$ cat config.mk
export PLATFORM = ihp-sg13g2
export DESIGN_NAME = ingress_rr_arbiter
export DESIGN_NICKNAME = d
export VERILOG_FILES = /design/src/rtl/ingress_rr_arbiter.sv
export SDC_FILE = /design/constraint.sdc
export NUM_CORES = 1
export LEC_CHECK = 0
export BUFFER_PORTS_ARGS = -buffer_cell sg13g2_buf_2
export CORE_MARGIN = 22
export CORE_UTILIZATION = 38
export CTS_BUF_LIST = sg13g2_buf_4 sg13g2_buf_8
export CTS_CLUSTER_SIZE = 5
export DETAILED_ROUTE_END_ITERATION = 10
export GPL_ROUTABILITY_DRIVEN = 0
export PLACE_DENSITY = 0.95
export SLEW_MARGIN = 20
export SYNTH_ARGS = -nofsm -noshare
export SYNTH_HDL_FRONTEND = slang
export SYNTH_SLANG_ARGS = --single-unit
$ cat constraint.sdc
create_clock -name clk -period 3.2 [get_ports clk]
set_clock_uncertainty 0.05 [all_clocks]
set_input_delay 0.16 -clock clk [delete_from_list [all_inputs] [get_ports clk]]
set_output_delay 0.16 -clock clk [all_outputs]
set_load 0.02 [all_outputs]
$ cat src/rtl/ingress_rr_arbiter.sv
// Packet-atomic round-robin arbiter merging NUM_PORTS word streams into one parser port.
// Optional per-port completed-packet counters are built when ARB_STATS_EN is defined.
module ingress_rr_arbiter #(
  parameter int unsigned NUM_PORTS = 4,
  parameter int unsigned CNT_W     = 16
) (
  input  logic                          clk,
  input  logic                          reset,
  input  logic [NUM_PORTS*32-1:0]       dataIn,
  input  logic [NUM_PORTS-1:0]          dataIn_val,
  input  logic [NUM_PORTS-1:0]          dataIn_last,
  output logic [NUM_PORTS-1:0]          dataIn_ready,
  output logic [31:0]                   dataOut,
  output logic                          dataOut_val,
  output logic                          dataOut_last,
  input  logic                          dataOut_ready,
  output logic [NUM_PORTS-1:0]          grant,
  input  logic [$clog2(NUM_PORTS)-1:0]  stat_sel,
  output logic [CNT_W-1:0]              stat_count
);

  localparam int unsigned IDX_W = $clog2(NUM_PORTS);

  localparam logic [0:0] S_IDLE    = 1'b0;
  localparam logic [0:0] S_FORWARD = 1'b1;

  logic [0:0]       state, state_nxt;
  logic [IDX_W-1:0] grant_idx, grant_idx_nxt;
  logic [IDX_W-1:0] rr_ptr, rr_ptr_nxt;
  logic [IDX_W-1:0] pick_idx;
  logic [IDX_W-1:0] scan_idx;
  logic             pick_found;
  logic             xfer_last;

  function automatic logic [IDX_W-1:0] wrap_inc(input logic [IDX_W-1:0] idx);
    if (idx == IDX_W'(NUM_PORTS - 1)) return '0;
    return idx + IDX_W'(1);
  endfunction

  // First requesting port at or after rr_ptr, wrapping around.
  always_comb begin
    pick_idx   = rr_ptr;
    pick_found = 1'b0;
    scan_idx   = rr_ptr;
    for (int k = 0; k < NUM_PORTS; k++) begin
      if (!pick_found && dataIn_val[scan_idx]) begin
        pick_idx   = scan_idx;
        pick_found = 1'b1;
      end
      scan_idx = wrap_inc(scan_idx);
    end
  end

  // Combinational forwarding from the owning port; zeros whenever no valid word.
  always_comb begin
    dataOut      = '0;
    dataOut_val  = 1'b0;
    dataOut_last = 1'b0;
    dataIn_ready = '0;
    grant        = '0;
    if (state == S_FORWARD) begin
      for (int i = 0; i < NUM_PORTS; i++) begin
        if (grant_idx == IDX_W'(i)) begin
          grant[i]        = 1'b1;
          dataIn_ready[i] = dataOut_ready;
          if (dataIn_val[i]) begin
            dataOut_val  = 1'b1;
            dataOut_last = dataIn_last[i];
            dataOut      = dataIn[32*i +: 32];
          end
        end
      end
    end
  end

  assign xfer_last = dataOut_val & dataOut_ready & dataOut_last;

  always_comb begin
    state_nxt     = state;
    grant_idx_nxt = grant_idx;
    rr_ptr_nxt    = rr_ptr;
    case (state)
      S_IDLE: begin
        if (|dataIn_val) begin
          grant_idx_nxt = pick_idx;
          state_nxt     = S_FORWARD;
        end
      end
      S_FORWARD: begin
        if (xfer_last) begin
          rr_ptr_nxt = wrap_inc(grant_idx);
          state_nxt  = S_IDLE;
        end
      end
      default: state_nxt = S_IDLE;
    endcase
  end

  always_ff @(posedge clk or posedge reset) begin
    if (reset) begin
      state     <= S_IDLE;
      grant_idx <= '0;
      rr_ptr    <= '0;
    end else begin
      state     <= state_nxt;
      grant_idx <= grant_idx_nxt;
      rr_ptr    <= rr_ptr_nxt;
    end
  end

`ifdef ARB_STATS_EN
  logic [CNT_W-1:0] pkt_cnt [NUM_PORTS];

  // Saturating completed-packet counters, bumped on each last-word transfer.
  always_ff @(posedge clk or posedge reset) begin
    if (reset) begin
      for (int i = 0; i < NUM_PORTS; i++) pkt_cnt[i] <= '0;
    end else if (xfer_last && (pkt_cnt[grant_idx] != '1)) begin
      pkt_cnt[grant_idx] <= pkt_cnt[grant_idx] + CNT_W'(1);
    end
  end

  always_comb begin
    stat_count = '0;
    for (int i = 0; i < NUM_PORTS; i++) begin
      if (stat_sel == IDX_W'(i)) stat_count = pkt_cnt[i];
    end
  end
`else
  logic unused_stat_sel;
  assign unused_stat_sel = ^stat_sel;
  assign stat_count      = '0;
`endif

endmodule

$ cat ihp-sg13g2_excerpts/config.mk
# From ihp-sg13g2/config.mk (excerpt)
# A value set with ?= is a default, which the design's own settings replace.
export DONT_USE_CELLS += \
sg13g2_lgcp_1 \
sg13g2_sighold \
sg13g2_slgcp_1 \
sg13g2_dfrbp_2
export IO_PLACER_V ?= Metal2
export IO_PLACER_H ?= Metal3
export CORE_MARGIN ?= 17.5
export PLACE_DENSITY ?= 0.65
export MIN_ROUTING_LAYER    ?= Metal2
export MAX_ROUTING_LAYER    ?= Metal5
$ cat ihp-sg13g2_excerpts/tech.lef
# From ihp-sg13g2/lef/sg13g2_tech.lef (excerpt)
LAYER Metal2
  TYPE ROUTING ;
  DIRECTION VERTICAL ;
  PITCH 0.48 ;
  WIDTH 0.20 ;
END Metal2
LAYER Metal3
  TYPE ROUTING ;
  DIRECTION HORIZONTAL ;
  PITCH 0.42 ;
  WIDTH 0.20 ;
END Metal3
LAYER Metal4
  TYPE ROUTING ;
  DIRECTION VERTICAL ;
  PITCH 0.48 ;
  WIDTH 0.20 ;
END Metal4
LAYER Metal5
  TYPE ROUTING ;
  DIRECTION HORIZONTAL ;
  PITCH 0.42 ;
  WIDTH 0.20 ;
END Metal5
# From ihp-sg13g2/lef/sg13g2_stdcell.lef (excerpt)
SITE CoreSite
  CLASS CORE ;
  SIZE 0.48 BY 3.78 ;
END CoreSite
$ cat ihp-sg13g2_excerpts/setRC.tcl
# From ihp-sg13g2/setRC.tcl (excerpt)
# Resistance in kohm and capacitance in pF, per um of wire. Final timing uses extracted values instead.
set_layer_rc -layer Metal2 -resistance 2.53519E-03 -capacitance 1.69121E-04
set_layer_rc -layer Metal3 -resistance 1.54329E-03 -capacitance 1.82832E-04
set_layer_rc -layer Metal4 -resistance 6.31424E-04 -capacitance 1.66454E-04
set_layer_rc -layer Metal5 -resistance 6.84051E-04 -capacitance 8.57431E-05
set_wire_rc -signal -resistance 2.07259E-03 -capacitance 1.73072E-04
set_wire_rc -clock -resistance 2.48603E-03 -capacitance 1.44812E-04
$ cat ihp-sg13g2_excerpts/cells.lib
/* Parts of the Liberty data used for synthesis and timing (excerpt, values as in the source). It
   holds, for a selection of cell families, the type with the most total area after synthesis. Some
   cells of the worst setup path after synthesis are included. Delay tables are given for some arcs
   of that path. Everything else is left out. */
/* ihp-sg13g2/lib/sg13g2_stdcell_typ_1p20V_25C.lib */
library (sg13g2_stdcell_typ_1p20V_25C) {
  delay_model : table_lookup;
  capacitive_load_unit (1,pf);
  leakage_power_unit : "1pW";
  time_unit : "1ns";
  voltage_unit : "1V";
  nom_temperature : 25;
  nom_voltage : 1.2;
  operating_conditions (sg13g2_stdcell_typ_1p20V_25C) {
    process : 1;
    temperature : 25;
    voltage : 1.2;
  }
  lu_table_template (TIMING_DELAY_7x7ds1) {
    variable_1 : input_net_transition;
    variable_2 : total_output_net_capacitance;
  }
  cell (sg13g2_a22oi_1) {
    area : 10.8486;
    cell_leakage_power : 138.865;
    pin (Y) {
      direction : "output";
      function : "!((A1*A2)+(B1*B2))";
    }
    pin (A1) {
      direction : "input";
      capacitance : 0.00310361;
    }
    pin (A2) {
      direction : "input";
      capacitance : 0.00309569;
    }
    pin (B1) {
      direction : "input";
      capacitance : 0.00303787;
    }
    pin (B2) {
      direction : "input";
      capacitance : 0.00301539;
    }
  }
  cell (sg13g2_buf_16) {
    area : 45.36;
    pin (X) {
      direction : "output";
      function : "A";
      timing () {
        related_pin : "A";
        timing_sense : positive_unate;
        timing_type : combinational;
        cell_fall (TIMING_DELAY_7x7ds1) {
          index_1 ("0.0186, 0.0966, 0.174, 0.3294, 0.6408, 1.263, 2.5074");
          index_2 ("0.001, 0.3744, 0.624, 1.0368, 1.728, 2.88, 4.8");
          values ( \
            "0.0631229, 0.12956, 0.165312, 0.223308, 0.320019, 0.480939, 0.749005", \
            "0.100157, 0.167888, 0.203552, 0.261638, 0.358405, 0.519348, 0.78702", \
            "0.124746, 0.194519, 0.230303, 0.288416, 0.385101, 0.546034, 0.813954", \
            "0.160312, 0.234926, 0.270804, 0.328902, 0.425571, 0.586231, 0.854067", \
            "0.208986, 0.292811, 0.329244, 0.386726, 0.482565, 0.643289, 0.910704", \
            "0.26891, 0.367907, 0.406347, 0.464199, 0.560185, 0.719694, 0.985989", \
            "0.346639, 0.465055, 0.50836, 0.569306, 0.66554, 0.826143, 1.0922" \
          );
        }
      }
    }
    pin (A) {
      direction : "input";
      capacitance : 0.0170499;
    }
  }
  cell (sg13g2_buf_8) {
    area : 23.5872;
    cell_leakage_power : 692.69;
    pin (X) {
      direction : "output";
      function : "A";
    }
    pin (A) {
      direction : "input";
      capacitance : 0.00856578;
    }
  }
  cell (sg13g2_dfrbpq_1) {
    area : 48.9888;
    cell_leakage_power : 510.516;
    pin (Q) {
      direction : "output";
      function : "IQ";
    }
    pin (CLK) {
      direction : "input";
      capacitance : 0.00276968;
    }
    pin (D) {
      direction : "input";
      capacitance : 0.00141962;
    }
    pin (RESET_B) {
      direction : "input";
      capacitance : 0.00508666;
    }
    ff (IQ,IQN) {
      clear : "RESET_B'";
      clocked_on : "CLK";
      next_state : "D";
    }
  }
  cell (sg13g2_mux2_1) {
    area : 18.144;
    cell_leakage_power : 246.339;
    pin (X) {
      direction : "output";
      function : "(!S*A0)+(S*A1)";
    }
    pin (A0) {
      direction : "input";
      capacitance : 0.00278055;
    }
    pin (A1) {
      direction : "input";
      capacitance : 0.00288461;
    }
    pin (S) {
      direction : "input";
      capacitance : 0.00505031;
    }
  }
  cell (sg13g2_nor3_2) {
    area : 16.3296;
    pin (Y) {
      direction : "output";
      function : "!(A+B+C)";
      timing () {
        related_pin : "C";
        timing_sense : negative_unate;
        timing_type : combinational;
        cell_rise (TIMING_DELAY_7x7ds1) {
          index_1 ("0.0186, 0.0966, 0.174, 0.3294, 0.6408, 1.263, 2.5074");
          index_2 ("0.001, 0.0468, 0.078, 0.1296, 0.216, 0.36, 0.6");
          values ( \
            "0.0462979, 0.253526, 0.390759, 0.617562, 0.997037, 1.62928, 2.68308", \
            "0.0695274, 0.282839, 0.420789, 0.648393, 1.02916, 1.66096, 2.71514", \
            "0.0837911, 0.313448, 0.451341, 0.678827, 1.05892, 1.69223, 2.74592", \
            "0.103388, 0.372808, 0.514885, 0.74282, 1.1224, 1.75539, 2.80949", \
            "0.131708, 0.469908, 0.631673, 0.872589, 1.25616, 1.88833, 2.94145", \
            "0.171893, 0.606864, 0.806901, 1.08925, 1.50625, 2.1514, 3.20189", \
            "0.229713, 0.794729, 1.05377, 1.40776, 1.91268, 2.63493, 3.73142" \
          );
        }
      }
    }
    pin (A) {
      direction : "input";
      capacitance : 0.00575969;
    }
    pin (B) {
      direction : "input";
      capacitance : 0.0057518;
    }
    pin (C) {
      direction : "input";
      capacitance : 0.00557185;
    }
  }
}
## Use of the excerpt's cells after synthesis

Cells by type:

| library cell | number | area (um^2) |
|---|---|---|
| a22oi_1 | 66 | 716.0 |
| dfrbpq_1 | 5 | 244.9 |
| buf_8 | 7 | 165.1 |
| buf_16 | 2 | 90.7 |
| mux2_1 | 5 | 90.7 |
| nor3_2 | 3 | 49.0 |
| types not in the excerpt (20) | 107 | 961.6 |
| all cells | 195 | 2318.1 |

## Cell delays on the worst setup path before layout

No wires, ideal clock.

- Path type: reg-to-output
- Clock arrival at the launching flip-flop: 0.0000 ns

Arc by arc:

| library cell | arc | transitions | input transition (ns) | fanout | output load (pF) | cell delay (ns) |
|---|---|---|---|---|---|---|
| dfrbpq_1 | CLK to Q | rise to fall | 0.0000 | 1 | 0.0168 | 0.1839 |
| buf_16 | A to X | fall to fall | 0.0597 | 6 | 0.0371 | 0.0891 |
| buf_16 | A to X | fall to fall | 0.0243 | 10 | 0.0348 | 0.0718 |
| nor3_2 | C to Y | fall to rise | 0.0227 | 5 | 0.0324 | 0.1899 |
| buf_8 | A to X | rise to rise | 0.2344 | 10 | 0.0315 | 0.1448 |
| a22oi_1 | A2 to Y | rise to fall | 0.0388 | 1 | 0.0030 | 0.0650 |
| a21oi_1 | A1 to Y | fall to rise | 0.0464 | 1 | 0.0200 | 0.1699 |

- Data arrival time: 0.9145 ns
- Data required time: 2.9900 ns
- Setup slack: 2.0755 ns

==> key figures <==
Clock tree
  • Root Driver: buf_4
  • Total CTS buffers: 3
  • CTS tree: done
  • Max Root-Sink Buffers: 2
  • Clk slew on worst S/H paths: 0.03 ns
  • PostCTS Resize Cnt: 0
  • Hold-fix buffers at CTS: 0
  • Post-CTS setup buffer count: 0
  • Skew-Pair Late Insertion Delay: 0.15 ns
  • CTS H-Tree Depth: 1
  • Sink Count: 5

STA
  • Fin Setup TNS: 0 ns
  • Max-fanout violation count: 0
  • Setup WS post-layout: 1.326 ns
  • F_max: approximately 530 MHz
  • Minimum hold slack: approximately 0.23 ns
  • Worst Tran Pin Value: ~0.26 ns
  • Slew HR: between 80% and 90%
  • Tmin final: 1.874 ns
  • Fin. max-slew vios: 0
  • Setup Viol. Count Final: 0
  • Unrepaired setup endpoints after global routing: false
  • Final hold vios: 0
  • Final critical-path share of the clock period: 58.55%

Logic synthesis
  • Ys Warns: 1
  • Mapped Avg Cell Area: 11.90 sq um
  • Yosys top cell by area: a22oi_1
  • Synth area leaders: a22oi_1 (31%), a21oi_1 (13%), dfrbpq_1 (11%), buf_8 (7.1%), buf_1 (6.6%)
  • Syn Inst Count: 195
  • Sequential area share after synthesis: 10.57%
  • #FFs+latches synth: 5
  • Yosys stat chip area: ~2300 sq um
  • Area share of the largest cell type after synthesis: just over 30%
  • Cell area after synthesis: approximately 2300 sq um
  • Synth unique cells: 26

Power
  • PD cells: 241.2 nW/um^2
  • Switch Pwr: 463.3 uW
  • Combinational Power Share: 77.8%
  • Switch share: 50.99%
  • Sequential power share: about 17%
  • VDD IR max: ~3400 uV
  • Clock power frac: 5.4%
  • Pint: roughly 450 uW
  • P_leak: 0.1560 uW

Global routing
  • Grt ovf: 0
  • Vias in the first global route: 2093
  • Largest net degree at the start of global routing: 9
  • Gr usage total: under 10%
  • First-pass GRT wire length: 15.50 mm
  • Initial antenna violation count: 0

Final layout
  • Design Area, Final: 3767 sq um
  • # nets final: 521
  • Ratio of cells with drive above 1 in the final layout: about half
  • Ant diodes: 0
  • Area growth syn-to-layout: 62.31%

Place
  • Placed Area: 3718 sq um
  • Detailed Place HPWL: 10.30 mm
  • Port Buffer Count: 180
  • Place WS: 1.511 ns

Floorplan
  • Die area: about 15000 sq um
  • FP Rows: 20
  • Die W: 122.1 microns
  • Initial Utilization: around two fifths
  • Die Ht: 122.1 microns
  • Tap cell count: 0
  • Core Region: 5879 sq um
  • Top-Level Pins: 199

Hold path
  • Worst hold path class: input port to flop

Worst setup path
  • Critical Path End Type: output pin
  • Critical path startpoint category: flop
  • CP Max Fanout: 8
  • Worst path most repeated cell: buf_1
  • WP buf/inv: 4
  • CP cell instances: and3_1 > buf_1 > buf_1 > buf_1 > a22oi_1 > a21oi_1 > buf_2
  • Top delay family on crit path: buffers and inverters
  • CP Data Required Time: 2.99 ns
  • Slowest-stage cell, CP: dfrbpq_1
  • WS Path Type: flop to output pin
  • Worst path max stage delay: 0.29 ns
  • Worst EP arrival: approximately 1.7 ns

Route
  • Total wire length: 11.50 mm
  • DRT antenna net count: 0
  • TritonRoute pass-1 iters: 4
  • Routed vias: 2140
  • Initial DRC count: 126
  • DR vias/cell: 5.646
  • Routed WL per cell: 30.35 microns
  • Drt drc: 0

Flow run
  • MaxCap Viol Count: 0

Run status
  • Status: finished clean
## area by class of cell
type | count | area [sq um]
fillers | 338 | 2112
repair buffers | 202 | 1793
multi-input cells | 142 | 1502
flip-flops and latches | 5 | 244.9
tie cells | 16 | 116.1
inverters | 10 | 61.69
clock buffers | 3 | 43.55
clock inverters | 1 | 5.443
## power groups by stage
stage / sequential [uW] / clock [uW] / combinational [uW]
floorplan: 134 / 0 / 523
global placement: 152 / 0 / 684
detailed placement: 154 / 0 / 701
CTS: 154 / 50.4 / 702
global route: 158 / 53.6 / 760
finish: 152 / 49.5 / 707
## registers in the layout (all words and copies together) (netlist names)
name and count:
grant_idx 2, rr_ptr 2, state 1
## cells in the final DEF (no fill, tap or decap), types with 2 or more instances in the layout
master and n:
dfrbpq_1 5, tielo 16, nor3_2 3, nand2_1 7
buf_1 22, mux2_1 5, nor2_1 8, a22oi_1 66
a21oi_1 34, buf_2 180, a221oi_1 2, and3_1 2
buf_4 3, o21ai_1 7, inv_1 9, and2_1 3
## cell usage after synthesis
cell / number
a22oi_1: 66
a21oi_1: 34
buf_1: 21
inv_1: 8
nor2_1: 8
buf_8: 7
nand2_1: 7
o21ai_1: 7
dfrbpq_1: 5
mux2_1: 5
buf_4: 4
and2_1: 3
nor3_2: 3
a221oi_1: 2
and3_1: 2
buf_16: 2
dlygate4sd2_1: 2
buf_2: 1
inv_2: 1
inv_4: 1
mux4_1: 1
nand2b_1: 1
nor2b_1: 1
nor4_1: 1
tielo: 1
xor2_1: 1
## per-stage QoR
stage | total power, uW | instances | utilization, %
final | 908.6 | 379 | 64.07
after global routing | 971.5 | 379 | 64.07
after CTS | 906.1 | 379 | 64.07
after detailed placement | 854.9 | 375 | 63.24
after global placement | 835.7 | 375 | 63.24
after floorplan | 656.5 | 210 | -
## routing by layer
metal	global-route usage, %	vias up	wire, microns
Metal1	-	1092	-
Metal2	23.96	967	5673
Metal3	15.76	81	5443
Metal4	0	0	386
Metal5	0	-	0
## worst paths after layout
kind                          startpoint           end  slack (ns)  depth (start not counted)
hold reg to reg                rr_ptr[0]     rr_ptr[0]        0.27                          1
min in group asynchronous          reset  grant_idx[1]        0.24                          2
setup reg to reg            grant_idx[0]     rr_ptr[1]        2.11                          4
hold / removal             dataIn_val[3]  grant_idx[1]        0.23                          3
max in group asynchronous          reset         state        2.84                          2
setup / recovery            grant_idx[1]   dataOut[29]        1.33                          7
## cells by family after synthesis
kind of cell    after synthesis  share of synthesized area (%)
flops                         5                          10.57
simple gates                 26                          10.33
xor+xnor                      1                         0.6262
other cells                   1                         0.3131
mux                           6                          5.557
compound gates              109                          48.19
buf+inv                      47                          24.42
## worst register-to-register path: cells and delay by family, from the launching register on
family / cells / stage delay [ns]
and+or+nand+nor: 1 / 0.13
buffers and inverters: 1 / 0.08
DFF: 1 / 0.26
muxes: 2 / 0.45
Note: power is estimated with default switching activity, not from simulation.
